--- src/rtl/morse_blinker_pkg.sv ---
`default_nettype none
// morse_blinker_pkg: Morse symbol codes, per-symbol unit counts and FSM encoding.
// Rev 1.0
package morse_blinker_pkg;

  typedef enum logic [1:0] {
    SYM_DOT  = 2'b00,
    SYM_DASH = 2'b01,
    SYM_LGAP = 2'b10,
    SYM_WGAP = 2'b11
  } sym_t;

  typedef enum logic [1:0] {
    ST_IDLE = 2'b00,
    ST_ON   = 2'b01,
    ST_OFF  = 2'b10
  } state_t;

  localparam int UNIT_W = 3;

  localparam logic [UNIT_W-1:0] DOT_UNITS      = 3'd1;
  localparam logic [UNIT_W-1:0] DASH_UNITS     = 3'd3;
  localparam logic [UNIT_W-1:0] ELEM_GAP_UNITS = 3'd1;
  localparam logic [UNIT_W-1:0] LGAP_UNITS     = 3'd2;
  localparam logic [UNIT_W-1:0] WGAP_UNITS     = 3'd6;

  typedef struct packed {
    state_t             st;
    logic [UNIT_W-1:0]  units;
  } sym_load_t;

  // First phase of a symbol: gaps go straight to OFF with their full length.
  function automatic sym_load_t sym_load(input logic [1:0] code);
    sym_load_t r;
    r.st    = ST_OFF;
    r.units = WGAP_UNITS;
    case (code)
      SYM_DOT: begin
        r.st    = ST_ON;
        r.units = DOT_UNITS;
      end
      SYM_DASH: begin
        r.st    = ST_ON;
        r.units = DASH_UNITS;
      end
      SYM_LGAP: begin
        r.st    = ST_OFF;
        r.units = LGAP_UNITS;
      end
      default: begin
        r.st    = ST_OFF;
        r.units = WGAP_UNITS;
      end
    endcase
    return r;
  endfunction

endpackage
`default_nettype wire

--- src/rtl/morse_blinker_unit_tick.sv ---
`default_nettype none
// morse_unit_tick: Morse time-unit prescaler; MORSE_SLOW_EN adds slow_i to double a unit.
// Rev 1.0
module morse_unit_tick #(
  parameter int UNIT_CYCLES = 4
) (
  input  logic clk,
  input  logic rst,
  input  logic clear_i,
  input  logic en_i,
`ifdef MORSE_SLOW_EN
  input  logic slow_i,
`endif
  output logic tick_o
);

  localparam int CNT_W = $clog2(2 * UNIT_CYCLES) + 1;
  localparam logic [CNT_W-1:0] TC_NORM = CNT_W'(UNIT_CYCLES - 1);

  logic [CNT_W-1:0] cnt_q;
  logic [CNT_W-1:0] cnt_d;
  logic [CNT_W-1:0] w_tc;

`ifdef MORSE_SLOW_EN
  localparam logic [CNT_W-1:0] TC_SLOW = CNT_W'(2 * UNIT_CYCLES - 1);

  logic slow_q;
  logic w_slow;

  // slow is taken live on the first cycle of a unit and held for the rest of it.
  assign w_slow = (cnt_q == '0) ? slow_i : slow_q;
  assign w_tc   = w_slow ? TC_SLOW : TC_NORM;

  always_ff @(posedge clk or posedge rst) begin
    if (rst) begin
      slow_q <= 1'b0;
    end else if (en_i) begin
      slow_q <= w_slow;
    end
  end
`else
  assign w_tc = TC_NORM;
`endif

  assign tick_o = en_i && !clear_i && (cnt_q == w_tc);

  always_comb begin
    cnt_d = cnt_q;
    if (clear_i) begin
      cnt_d = '0;
    end else if (en_i) begin
      cnt_d = (cnt_q == w_tc) ? '0 : cnt_q + CNT_W'(1);
    end
  end

  always_ff @(posedge clk or posedge rst) begin
    if (rst) begin
      cnt_q <= '0;
    end else begin
      cnt_q <= cnt_d;
    end
  end

endmodule
`default_nettype wire

--- src/rtl/morse_blinker.sv ---
`default_nettype none
// morse_blinker: programmable Morse symbol-string player driving one LED output.
// Rev 1.0 -- define MORSE_SLOW_EN to add the slow_i unit-doubling input.
module morse_blinker
  import morse_blinker_pkg::*;
#(
  parameter int UNIT_CYCLES = 4,
  parameter int MSG_LEN     = 16,
  parameter int LEN_W       = $clog2(MSG_LEN + 1)
) (
  input  logic                 clk,
  input  logic                 rst,
  input  logic                 start_i,
  input  logic                 stop_i,
  input  logic                 repeat_i,
  input  logic [2*MSG_LEN-1:0] msg_i,
  input  logic [LEN_W-1:0]     msg_len_i,
`ifdef MORSE_SLOW_EN
  input  logic                 slow_i,
`endif
  output logic                 out_o,
  output logic                 busy_o,
  output logic                 done_o
);

  state_t               state_q, state_d;
  logic [UNIT_W-1:0]    units_q, units_d;
  logic [LEN_W-1:0]     idx_q, idx_d;
  logic [LEN_W-1:0]     len_q, len_d;
  logic [2*MSG_LEN-1:0] msg_q, msg_d;
  logic                 out_q, out_d;
  logic                 busy_q, busy_d;
  logic                 done_q, done_d;

  logic             w_tick;
  logic             w_clear;
  logic             w_done_evt;
  logic [LEN_W-1:0] w_len_clamped;
  logic [LEN_W-1:0] w_next_idx;
  logic             w_last;
  logic [1:0]       w_next_code;
  sym_load_t        w_first;
  sym_load_t        w_next;
  sym_load_t        w_wrap;

  assign w_len_clamped = (msg_len_i > LEN_W'(MSG_LEN)) ? LEN_W'(MSG_LEN) : msg_len_i;
  assign w_next_idx    = idx_q + LEN_W'(1);
  assign w_last        = (idx_q == len_q - LEN_W'(1));

  always_comb begin
    w_next_code = 2'b00;
    for (int i = 0; i < MSG_LEN; i++) begin
      if (w_next_idx == LEN_W'(i)) begin
        w_next_code = msg_q[2*i +: 2];
      end
    end
  end

  assign w_first = sym_load(msg_i[1:0]);
  assign w_next  = sym_load(w_next_code);
  assign w_wrap  = sym_load(msg_q[1:0]);

  morse_unit_tick #(
    .UNIT_CYCLES (UNIT_CYCLES)
  ) u_tick (
    .clk     (clk),
    .rst     (rst),
    .clear_i (w_clear),
    .en_i    (state_q != ST_IDLE),
`ifdef MORSE_SLOW_EN
    .slow_i  (slow_i),
`endif
    .tick_o  (w_tick)
  );

  always_ff @(posedge clk or posedge rst) begin
    if (rst) begin
      state_q <= ST_IDLE;
      units_q <= '0;
      idx_q   <= '0;
      len_q   <= '0;
      msg_q   <= '0;
      out_q   <= 1'b0;
      busy_q  <= 1'b0;
      done_q  <= 1'b0;
    end else begin
      state_q <= state_d;
      units_q <= units_d;
      idx_q   <= idx_d;
      len_q   <= len_d;
      msg_q   <= msg_d;
      out_q   <= out_d;
      busy_q  <= busy_d;
      done_q  <= done_d;
    end
  end

  always_comb begin
    state_d    = state_q;
    units_d    = units_q;
    idx_d      = idx_q;
    len_d      = len_q;
    msg_d      = msg_q;
    w_clear    = 1'b0;
    w_done_evt = 1'b0;
    unique case (state_q)
      ST_IDLE: begin
        if (start_i && !stop_i) begin
          if (w_len_clamped != '0) begin
            msg_d   = msg_i;
            len_d   = w_len_clamped;
            idx_d   = '0;
            w_clear = 1'b1;
            state_d = w_first.st;
            units_d = w_first.units;
          end else begin
            w_done_evt = 1'b1;
          end
        end
      end
      ST_ON: begin
        if (w_tick) begin
          if (units_q == UNIT_W'(1)) begin
            state_d = ST_OFF;
            units_d = ELEM_GAP_UNITS;
          end else begin
            units_d = units_q - UNIT_W'(1);
          end
        end
      end
      ST_OFF: begin
        if (w_tick) begin
          if (units_q != UNIT_W'(1)) begin
            units_d = units_q - UNIT_W'(1);
          end else if (!w_last) begin
            idx_d   = w_next_idx;
            state_d = w_next.st;
            units_d = w_next.units;
          end else if (repeat_i) begin
            idx_d   = '0;
            state_d = w_wrap.st;
            units_d = w_wrap.units;
          end else begin
            state_d    = ST_IDLE;
            w_done_evt = 1'b1;
          end
        end
      end
      default: state_d = ST_IDLE;
    endcase
    // Abort overrides everything, including a completion on the same cycle.
    if (stop_i) begin
      state_d    = ST_IDLE;
      w_done_evt = 1'b0;
    end
  end

  always_comb begin
    out_d  = (state_d == ST_ON);
    busy_d = (state_d != ST_IDLE);
    done_d = w_done_evt;
  end

  assign out_o  = out_q;
  assign busy_o = busy_q;
  assign done_o = done_q;

endmodule
`default_nettype wire
--- config.mk ---
export PLATFORM = ihp-sg13g2
export DESIGN_NAME = morse_blinker
export DESIGN_NICKNAME = d
export VERILOG_FILES = /design/src/rtl/morse_blinker_pkg.sv /design/src/rtl/morse_blinker_unit_tick.sv /design/src/rtl/morse_blinker.sv
export SDC_FILE = /design/constraint.sdc
export NUM_CORES = 1
export LEC_CHECK = 0
export ABC_AREA = 1
export BUFFER_PORTS_ARGS = -buffer_cell sg13g2_buf_1
export CAP_MARGIN = 10
export CORE_MARGIN = 20
export CORE_UTILIZATION = 40
export CTS_BUF_LIST = sg13g2_buf_2 sg13g2_buf_4 sg13g2_buf_8
export DETAILED_ROUTE_END_ITERATION = 6
export GPL_TIMING_DRIVEN = 0
export PLACE_DENSITY = 0.61
export SYNTH_ARGS = -nofsm -noshare
export SYNTH_HDL_FRONTEND = slang
export SYNTH_HIERARCHICAL = 1
export SYNTH_SLANG_ARGS = --single-unit
--- constraint.sdc ---
create_clock -name clk -period 4.9 [get_ports clk]
set_clock_uncertainty 0.2 [all_clocks]
set_input_delay 1.225 -clock clk [delete_from_list [all_inputs] [get_ports clk]]
set_output_delay 1.225 -clock clk [all_outputs]
set_load 0.01 [all_outputs]
[Yosys cells after proc, flatten, opt, wreduce, memory -nomap -nowiden]
Cells that the tools add are included.
Word-level totals
  word-level logic and storage cells: 128
  register bits: 54
  output and inout bits: 3
Operators by class
  reduce and logical (&&, ||, !) cells: 19
  add/sub/neg operators: 4
  mux-type cells: 60
  eq/ne operators: 35
  order comparisons: 1
Operators by type and width (count)
  2-bit two-way mux: 25
  5-bit case mux with 3 select lines: 3
  5-bit by 4-bit == test with 1-bit output, second input constant: 8
  5-bit two-way mux: 7
  3-bit two-way mux: 8
  5-bit by 3-bit == test with 1-bit output, second input constant: 4
  4-bit two-way mux: 3
  6-bit AND reduction: 2
  2-bit by 1-bit == test with 1-bit output, second input constant: 5
  5-bit by 2-bit == test with 1-bit output, second input constant: 2
  1-bit two-way mux: 10
  5-bit case mux with 2 select lines: 1
  3-bit case mux with 3 select lines: 1
  2-bit == test, second input constant: 4
  2-bit logical NOT: 4
  2-bit nonzero test: 4
  2-bit inequality test, second input constant: 3
  2-bit case mux with 3 select lines: 1
  5-bit by 1-bit adder with 5-bit output, second input constant: 1
  5-bit by 1-bit == test with 1-bit output, second input constant: 1
  5-bit == test: 1
  5-bit > comparator, second input constant: 1
  5-bit logical NOT: 1
  5-bit nonzero test: 1
  14 further kinds: 18

[Longest topological paths before layout]
Gate-level depths: netlist of the first run.
  word-level depth: 26
  depth in mapped cells: 17
  gate-level depth less buffers: 17

[Modules after synthesis]
Netlist of the first run, hierarchy kept.
By module, submodules not included
  morse_blinker: area each 4855.1 sq um, cells an instance 308, times used 1, seq. area each 2400.5 sq um
  morse_unit_tick: area each 382.8 sq um, cells an instance 25, times used 1, seq. area each 196.0 sq um

[Worst setup path after synthesis of the first run]
Ideal clock, no wire load.
  kind: input port to flip-flop
  from: input msg_len_i[3]
  to: register idx_q[2]
  data required time: 4573 ps
  slack: 2148 ps
  cell stages on the path: 12
  path buffers: 1
  setup time: 127 ps
  arrival: 2425 ps
  cell sequence: nor4_1 > nand2_1 > nand2_1 > inv_1 > buf_1 > nor4_2 > inv_1 > o21ai_1 > o21ai_1 > nor2b_1 > inv_1 > o21ai_1
On the way
  word-level cells in the longest chain between the ends: 11
  elaborated cells on any way between the ends: 12
  those cells by class: order compare (1); eq/ne (2); mux (4); reduce/logical (5)
RTL lines
  from (decl): line morse_blinker.sv:17  | input logic [LEN_W-1:0] msg_len_i,
  5-bit > comparator: line morse_blinker.sv:46  | assign w_len_clamped = (msg_len_i > LEN_W'(MSG_LEN)) ? LEN_W'(MSG_LEN) : msg_len_i;
  5-bit two-way mux *: line morse_blinker.sv:46
  5-bit nonzero test *: line morse_blinker.sv:109  | if (w_len_clamped != '0) begin
  1-bit two-way mux *: line morse_blinker.sv:109
  1-bit two-way mux *: line morse_blinker.sv:108  | if (start_i && !stop_i) begin
  1-bit two-way mux *: line morse_blinker.sv:106  | unique case (state_q)
  named net w_clear: line morse_blinker.sv:36  | logic w_clear;
  1-bit logical NOT *: line morse_blinker_unit_tick.sv:45  | assign tick_o = en_i && !clear_i && (cnt_q == w_tc);
  1-bit logical AND * (2 in series): line morse_blinker_unit_tick.sv:45
  named net w_tick: line morse_blinker.sv:35  | logic w_tick;
  2-bit by 1-bit inequality test with 1-bit output (no line) *
  6-bit AND reduction (no line) *
  to (signal assigned): line morse_blinker.sv:89  | idx_q <= idx_d;
  to (decl): line morse_blinker.sv:28  | logic [LEN_W-1:0] idx_q, idx_d;
The timed path passes the listed nets; every way through them passes the cells marked *.
A chain may end at the register's enable or synchronous reset.

[Worst setup path after layout of the first run]
Same ends and word-level chain as after synthesis.

==> out/qor.yml, run 1 <==
status: "complete, no violations"
hold_violations: 0
synth.distinct_cells: 26
syn_inst: 333
drv_cap: 0
drv_fanout: 0
start_kind: "input port"
grtUsageTotal: 0.0584
die-area_mm2: 0.0239
cts_tree: "done"
relSlewSlack: 0.832
antenna_found_initial: 0
clock_path_buffers: 2
rsz0062_at_grt: "false"
register_area_mm2: 0.00260
routed-wl-metal3_mm: 4.46
grt_pass1_wl_mm: 15.5
root_buffer: "buf_4"
fin_crit_sh: 0.599
leakage_nw: 442
postRouteAntennaNets: 0
drtIter0Drc: 101
dp_hpwl_mm: 7.94
ys_seq_area_frac: 0.496
start_util: 0.418
worstPathMaxFanout: 6
avgSynthCellArea_um2: 15.7
multi_input_area_mm2: 0.00233
drc: 0
vdd_drop_max_uv: 3540
io-pin-count: 45
die_width_um: 154
grt_pass1_vias: 2486
end_kind: "register"
final_cell_mix: "buf_1 (64), inv_1 (53), dfrbpq_1 (53)"
fin_util: 0.464
io_buffer_count: 44
ys_ff_latch: 53
coreArea_mm2: 0.0125
tns_ns: 0
wl_metal4_um: 84
vias_per_cell: 5.73
nNetsFinal: 445
drive_gt1_frac: 0.0866
cts_max_level: 3
postCtsResizedCells: 0
postCtsSetupBuffers: 0
period_minus_slack_ns: 2.93
tap_cells: 0
grt.overflow.total: 0
wirelength_mm: 9.82
timing.fmax_ghz: 0.341
clk_latency_ns: 0.24
cp.arrival_ns: 2.84
worstMarginPinSlew_ns: 0.422
setup_violations: 0
path_class: "input port to register"
syn_nets: 375
syn_area_mm2: 0.00524
dr.pass1.iters: 4
slew_violations: 0
diodes: 0
cts_hold_buffers: 0
wl_metal2_mm: 5.28
yosysWarnings: 4
regToRegSetupSlack_ns: 2.90
numClockSinks: 53
mostFrequentLayoutCell: "buf_1"
route.detailed.wl_per_inst_um: 24.3
syn_to_final_growth_pct: 11.0
grt_start_max_net_pins: 9
clkSlewWorstSetupHoldPaths_ns: 0.05
row_count: 29
fp.dieH_um: 154
cts_inserted_buffers: 9
min_path_type: "register to register"
worstPathRequired_ns: 4.80
power_density_mw_per_mm2: 176
fillCellCount: 768
vias: 2314
gp_congestion: 0.492
==> through the flow <==
stage / hold slack, ns / setup slack, ns / instance area [um^2] / cells / power [W]
floorplan: 0.0690 / 2.15 / 5240 / 333 / 0.000815
global placement: 0.0835 / 1.70 / 5560 / 377 / 0.000857
detailed placement: 0.0929 / 1.71 / 5670 / 392 / 0.000864
CTS: 0.107 / 1.97 / 5810 / 404 / 0.00103
global route: 0.126 / 1.70 / 5810 / 404 / 0.00107
finish: 0.0999 / 1.97 / 5810 / 404 / 0.00102
==> cell type report <==
| type | instances | area share |
|---|---|---|
| buffer | 5 | 0.00624 |
| clock buffer | 9 | 0.0225 |
| clock inverter | 3 | 0.00281 |
| inverter | 50 | 0.0468 |
| multi-input combinational | 225 | 0.401 |
| sequential | 53 | 0.447 |
| timing repair buffer | 59 | 0.0737 |
==> state kept, by name (all words and copies together) (netlist names) <==
| signal | count |
|---|---|
| idx_q | 5 |
| done_o | 1 |
| busy_o | 1 |
| u_tick/cnt_q | 4 |
| len_q | 5 |
| state_q | 2 |
| msg_q | 32 |
| units_q | 3 |
==> kinds of logic (layout without fill, tap and decap cells) <==
family | count (synthesis) | after routing | synth area share
AND/OR/NAND/NOR | 147 | 147 | 0.253
buffers and inverters | 55 | 126 | 0.0589
flip-flops | 53 | 53 | 0.496
AO/OA/AOI/OAI | 45 | 45 | 0.0828
multiplexers | 27 | 27 | 0.0935
XOR/XNOR | 6 | 6 | 0.0166
==> synthesized netlist by cell type <==
master / instances / area, um^2
a21oi_1: 14 / 127
a21oi_2: 2 / 29.0
a221oi_1: 1 / 14.5
a22oi_1: 5 / 54.2
and3_1: 1 / 12.7
buf_1: 5 / 36.3
dfrbpq_1: 53 / 2600
inv_1: 50 / 272
mux2_1: 27 / 490
nand2_1: 29 / 210
nand2_2: 15 / 163
nand2b_1: 3 / 27.2
nand3_1: 31 / 281
nand3b_1: 1 / 12.7
nand4_1: 9 / 98.0
nor2_1: 31 / 225
nor2_2: 3 / 32.7
nor2b_1: 8 / 72.6
nor2b_2: 3 / 38.1
nor3_1: 8 / 72.6
nor3_2: 2 / 32.7
nor4_1: 2 / 21.8
nor4_2: 1 / 21.8
o21ai_1: 23 / 209
xnor2_1: 4 / 58.1
xor2_1: 2 / 29.0
==> per-layer routing <==
| metal | up-vias | GRT usage | share of wire |
|---|---|---|---|
| Metal1 | 1295 | - | - |
| Metal2 | 1001 | 0.145 | 0.54 |
| Metal3 | 18 | 0.0947 | 0.45 |
| Metal4 | 0 | 0 | 0.0086 |
| Metal5 | - | 0 | 0 |
==> critical path, stage by stage <==
cell     delay, ns
buf_1         0.06
nor4_1        0.15
nand2_1       0.10
nand2_1       0.13
inv_1         0.07
buf_1         0.10
buf_1         0.13
nor4_2        0.17
inv_1         0.12
o21ai_1       0.12
o21ai_1       0.17
nor2b_1       0.12
inv_1         0.08
o21ai_1       0.10
==> worst paths after layout <==
path                       depth (start not counted)         start              end
max reg2reg                                       14    state_q[0]         idx_q[2]
min                                                2     msg_q[27]        msg_q[27]
min reg2reg                                        2     msg_q[27]        msg_q[27]
min in group asynchronous                          2           rst  u_tick/cnt_q[1]
max                                               14  msg_len_i[3]         idx_q[2]
max in group asynchronous                          5           rst        msg_q[10]
==> power breakdown <==
| part | internal (W) | switching, W | total, W |
|---|---|---|---|
| Clock | 0.0000697 | 0.0000967 | 0.000167 |
| Combinational | 0.0000712 | 0.0000815 | 0.000153 |
| Sequential | 0.000669 | 0.0000325 | 0.000702 |
| Total | 0.000810 | 0.000211 | 0.00102 |
(Power assumes the default switching activity.)
==> run 2: changes to the inputs <==
- ABC_AREA: 1 -> 0
- clock period: 4.9 -> 2.8 ns (I/O delays scaled with it)
==> run 2 against run 1 <==
  * Final area is 2.8% higher
  * Largest cell class unchanged
  * Critical path depth up 1
  * Register-to-register slack got worse by 2.3 ns
  * Utilization grew 0.91 points
  * Hold slack improved by 0.0048 ns
  * Synthesized cell count fell by 13%
  * Combinational power grew 52%
  * Total power is 72% higher
  * Cell count decreased by 9.2%
  * Count of clock-buffer cells in the layout is the same
  * Sequential cell count unchanged
==> out/qor.yml, run 2 <==
vias_per_cell: 6.39
hold_violations: 0
place_ws_ns: -0.273
worstPathMaxFanout: 8
crit_slowest_cell: "nor4_2"
end_kind: "register"
fillCellCount: 756
dr.pass1.iters: 4
crit_family: "simple AND/OR/NAND/NOR gates"
cts_inserted_buffers: 9
clkSlewWorstSetupHoldPaths_ns: 0.06
switching_power_w: 0.000323
diodes: 0
ys_seq_area_frac: 0.486
grt_pass1_wl_mm: 16.2
setup_violations: 0
grt_start_max_net_pins: 9
vias: 2345
p_clk_frac: 0.162
root_buffer: "buf_4"
largestRegisters: "msg_q x32, idx_q x5, len_q x5"
antenna_found_initial: 0
postCtsSetupBuffers: 0
synth.most_common_cell: "dfrbpq_1"
final_cell_mix: "buf_1 (71), dfrbpq_1 (53), mux2_1 (42)"
largest-register: "msg_q"
grtUsageTotal: 0.0600
drc: 0
rsz0062_at_grt: "false"
gp_congestion: 0.495
power.share.combinational: 0.132
drtIter0Drc: 131
clock_path_buffers: 2
io-pin-count: 45
io_buffer_count: 44
drive_gt1_frac: 0.0708
crit_chain: "buf_1 -> nor4_2 -> nor2b_2 -> nor3_1 -> buf_4 -> buf_1 -> buf_1 -> buf_1 -> nor4_2 -> and2_1 -> o21ai_1 -> or2_1 -> buf_8 -> o21ai_1 -> a21o_1"
clk_latency_ns: 0.24
syn_nets: 331
grt_pass1_vias: 2554
routed-wl-metal3_mm: 4.76
synth_flop_cell: "dfrbpq_1"
postRouteAntennaNets: 0
synth_top_area_cell: "dfrbpq_1"
syn_inst: 289
avgSynthCellArea_um2: 18.5
slew_violations: 0
cts_tree: "done"
dp_hpwl_mm: 8.19
cpMostUsedCell: "buf_1"
fin_ws_ns: 0.159
coreArea_mm2: 0.0126
fin_crit_sh: 0.943
worstPathRequired_ns: 2.73
drv_fanout: 0
numClockSinks: 53
worstMarginPinSlew_ns: 0.303
leakage_nw: 442
tns_ns: 0
tap_cells: 0
wl_metal2_mm: 5.27
vdd_drop_max_uv: 2690
syn_area_mm2: 0.00534
synth.distinct_cells: 36
power_density_mw_per_mm2: 294
nNetsFinal: 408
p_sw_frac: 0.184
power_frac_seq: 0.706
wl_metal4_um: 158
row_count: 29
path_class: "input port to register"
grt.overflow.total: 0
start_util: 0.423
mostFrequentLayoutCell: "buf_1"
start_kind: "input port"
cts_hold_buffers: 0
cpPeakStageDelay_ns: 0.26
die-area_mm2: 0.0242
wirelength_mm: 10.2
largest_reg_flops: 32
power_w: 0.00176
fp.dieH_um: 156
path_buf_inv: 6
cp.arrival_ns: 2.57
intPower_w: 0.00143
synth_common_cells: "dfrbpq_1 (53), mux2_1 (42), nor2_1 (16)"
synthTopCellsByArea: "dfrbpq_1 (49%), mux2_1 (14%), buf_8 (2.7%)"
syn_to_final_growth_pct: 11.9
yosysWarnings: 4
relSlewSlack: 0.879
drv_cap: 0
status: "complete, no violations"
route.detailed.wl_per_inst_um: 27.8
die_width_um: 156
min_path_type: "register to register"
timing.fmax_ghz: 0.379
synthDominantCellAreaShare: 0.486
ys_ff_latch: 53
cts_max_level: 3
period_minus_slack_ns: 2.64
[run 2: changes by cell type after synthesis, sizes merged, moves of 16 or more]
| cell | delta |
|---|---|
| inv | -37 |
| mux2 | +16 |
| nand2 | -30 |
| nand3 | -22 |
| nor2 | -16 |
[run 2: cells by family (layout without fill, tap and decap cells)]
group,after synthesis,in the layout,share of synthesized area
compound gates,41,41,0.0798
flops,53,53,0.486
xor+xnor,8,8,0.0217
mux,44,44,0.154
simple gates,117,117,0.207
buf+inv,26,104,0.0513
[run 2: worst paths after layout]
check | slack (ns) | cells after the start | endpoint | startpoint
max | 0.16 | 15 | idx_q[4] | msg_len_i[3]
min | 0.10 | 2 | msg_q[12] | msg_q[12]
max reg2reg | 0.61 | 14 | idx_q[4] | state_q[0]
min reg2reg | 0.10 | 2 | msg_q[12] | msg_q[12]
max in group asynchronous | 1.31 | 5 | msg_q[2] | rst
min in group asynchronous | 0.54 | 2 | u_tick/cnt_q[0] | rst
[run 2: tightest hold or removal path: stages, from the launching register on]
cell and delay (ns):
dfrbpq_1 0.17, inv_1 0.04, o21ai_1 0.06
[run 2: what timing repair did]
item,4_1_cts,5_1_grt
endpoints found under the hold margin,0,0
gates resized for setup,1,0
endpoints found under the setup margin,2,0
[run 2: layout make-up]
| class | count | area [um^2] | area share |
|---|---|---|---|
| clock buffer | 9 | 131 | 0.0219 |
| buffer | 13 | 201 | 0.0337 |
| inverter | 13 | 72.6 | 0.0121 |
| multi-input combinational | 210 | 2480 | 0.415 |
| timing repair buffer | 66 | 479 | 0.0801 |
| sequential | 53 | 2600 | 0.434 |
| clock inverter | 3 | 16.3 | 0.00273 |
[run 2: per-stage QoR]
| stage | cell area (um^2) | utilization | cells | hold WS, ns |
|---|---|---|---|---|
| after CTS | 5980 | 0.473 | 367 | 0.111 |
| after floorplan | 5340 | - | 289 | 0.0789 |
| after detailed placement | 5820 | 0.461 | 355 | 0.0981 |
| final | 5980 | 0.473 | 367 | 0.105 |
| after global placement | 5660 | 0.448 | 333 | 0.0981 |
| after global routing | 5980 | 0.473 | 367 | 0.130 |
[run 2: power groups by stage]
stage                     Clock (W)  Combinational (W)  Sequential [W]
after floorplan                   0           0.000176         0.00123
after global placement            0           0.000222         0.00125
after detailed placement          0           0.000232         0.00125
after CTS                  0.000294           0.000234         0.00124
after global routing       0.000321           0.000258         0.00125
final                      0.000285           0.000232         0.00124
[run 2: metal layers]
layer   vias to the layer above  global-route usage  share of wire
Metal4                        0            0.000191          0.015
Metal2                     1074               0.146           0.52
Metal1                     1237                   -              -
Metal5                        -                   0              0
Metal3                       34              0.0996           0.47
==> run 3: changes to the inputs <==
- CTS_CLUSTER_DIAMETER: unset -> 150
- PLACE_DENSITY: 0.61 -> 0.6
==> run 3 against run 2 <==
  * Count of clock-buffer cells in the layout unchanged
  * Critical path depth unchanged
  * Final area decreased by 0.12%
  * Largest power group unchanged
==> out/qor.yml, run 3 (synthesis gave the netlist of run 2 again) <==
status: "complete, no violations"
vias: 2322
largest_reg_flops: 32
grt_pass1_wl_mm: 15.9
coreArea_mm2: 0.0126
postCtsSetupBuffers: 0
r2r-end: "idx_q[3]"
worstPathMaxFanout: 8
crit_end: "idx_q[3]"
drtIter0Drc: 142
cts_max_level: 3
vias_per_cell: 6.34
route.detailed.wl_per_inst_um: 27.4
relSlewSlack: 0.868
final_cell_mix: "buf_1 (70), dfrbpq_1 (53), mux2_1 (42)"
dr.pass1.iters: 4
vdd_drop_max_uv: 4970
drive_gt1_frac: 0.0710
nNetsFinal: 407
cp.arrival_ns: 2.60
timing.fmax_ghz: 0.374
hold_violations: 0
cts_hold_buffers: 0
drc: 0
place_ws_ns: -0.266
grt_pass1_vias: 2518
regToRegSetupSlack_ns: 0.58
tap_cells: 0
row_count: 29
grtUsageTotal: 0.0586
die_width_um: 156
reg2regPathDepth: 14
power.share.combinational: 0.133
fp.dieH_um: 156
dp_hpwl_mm: 8.01
cts_tree: "done"
end_kind: "register"
cts_inserted_buffers: 9
clkSlewWorstSetupHoldPaths_ns: 0.05
power_density_mw_per_mm2: 293
postRouteAntennaNets: 0
rsz0062_at_grt: "false"
largestRegisters: "msg_q x32, idx_q x5, len_q x5"
syn_to_final_growth_pct: 11.8
largest-register: "msg_q"
antenna_found_initial: 0
postCtsResizedCells: 1
switching_power_w: 0.000318
drv_cap: 0
io_buffer_count: 44
worstPathRequired_ns: 2.72
fin_ws_ns: 0.125
min_path_type: "register to register"
fin_crit_sh: 0.955
p_clk_frac: 0.161
p_sw_frac: 0.182
numClockSinks: 53
worstMarginPinSlew_ns: 0.330
whs_ns: 0.113
drv_fanout: 0
critPathLaunch: "msg_len_i[3]"
wirelength_mm: 10.0
path_class: "input port to register"
slew_violations: 0
root_buffer: "buf_4"
io-pin-count: 45
grt_start_max_net_pins: 9
leakage_nw: 442
power_frac_seq: 0.706
die-area_mm2: 0.0242
start_kind: "input port"
clk_latency_ns: 0.24
period_minus_slack_ns: 2.67
grt.overflow.total: 0
clock_path_buffers: 2
intPower_w: 0.00143
setup_violations: 0
mostFrequentLayoutCell: "buf_1"
start_util: 0.423
r2r-start: "state_q[0]"
fillCellCount: 758
diodes: 0
gp_congestion: 0.509
## run 3: routing by layer
layer	GRT usage	up-vias	routed length (um)
Metal5	0	-	0
Metal4	0	0	145
Metal3	0.0978	31	4760
Metal2	0.141	1062	5140
Metal1	-	1229	-
## run 3: how the worst min path moves through the flow
| stage | to | start | cells past startpoint | slack (ns) |
|---|---|---|---|---|
| 3_5_place_dp | msg_q[12] | msg_q[12] | 2 | 0.11 |
| 4_1_cts | msg_q[12] | msg_q[12] | 2 | 0.12 |
| 5_1_grt | msg_q[20] | msg_q[20] | 1 | 0.13 |
| 6_report | msg_q[12] | msg_q[12] | 2 | 0.11 |
| 2_1_floorplan | msg_q[12] | msg_q[12] | 2 | 0.08 |
| 3_3_place_gp | msg_q[12] | msg_q[12] | 2 | 0.10 |
## run 3: worst max-delay path, stage by stage
cell and delay [ns]:
buf_1 0.07, nor4_2 0.14, nor2b_2 0.15, nor3_1 0.06, buf_4 0.09, buf_1 0.15
buf_1 0.13, buf_1 0.13, nor4_2 0.26, and2_1 0.15, o21ai_1 0.12, or2_1 0.16
buf_8 0.09, o21ai_1 0.09, a21o_1 0.12
## run 3: stage by stage
step	instance area, um^2	total power (W)	util	setup TNS [ns]	std cells
after global placement	5660	0.00147	0.448	-0.876	333
after global routing	5970	0.00182	0.473	0	366
after floorplan	5340	0.00141	-	0	289
final	5970	0.00175	0.473	0	366
after detailed placement	5810	0.00148	0.460	-1.53	354
after CTS	5970	0.00176	0.473	0	366
## run 3: final cells by class
cell class | instances | area [um^2] | share of cell area
multi-input combinational | 210 | 2480 | 0.416
clock inverter | 3 | 16.3 | 0.00274
sequential | 53 | 2600 | 0.435
timing repair buffer | 65 | 472 | 0.0790
inverter | 13 | 72.6 | 0.0122
clock buffer | 9 | 131 | 0.0219
buffer | 13 | 201 | 0.0337
## run 3: power groups by stage
stage               logic [W]  registers [W]  clock network, W
CTS                  0.000233        0.00124          0.000294
floorplan            0.000176        0.00123                 0
global route         0.000257        0.00125          0.000318
global placement     0.000222        0.00125                 0
finish               0.000232        0.00124          0.000283
detailed placement   0.000231        0.00125                 0
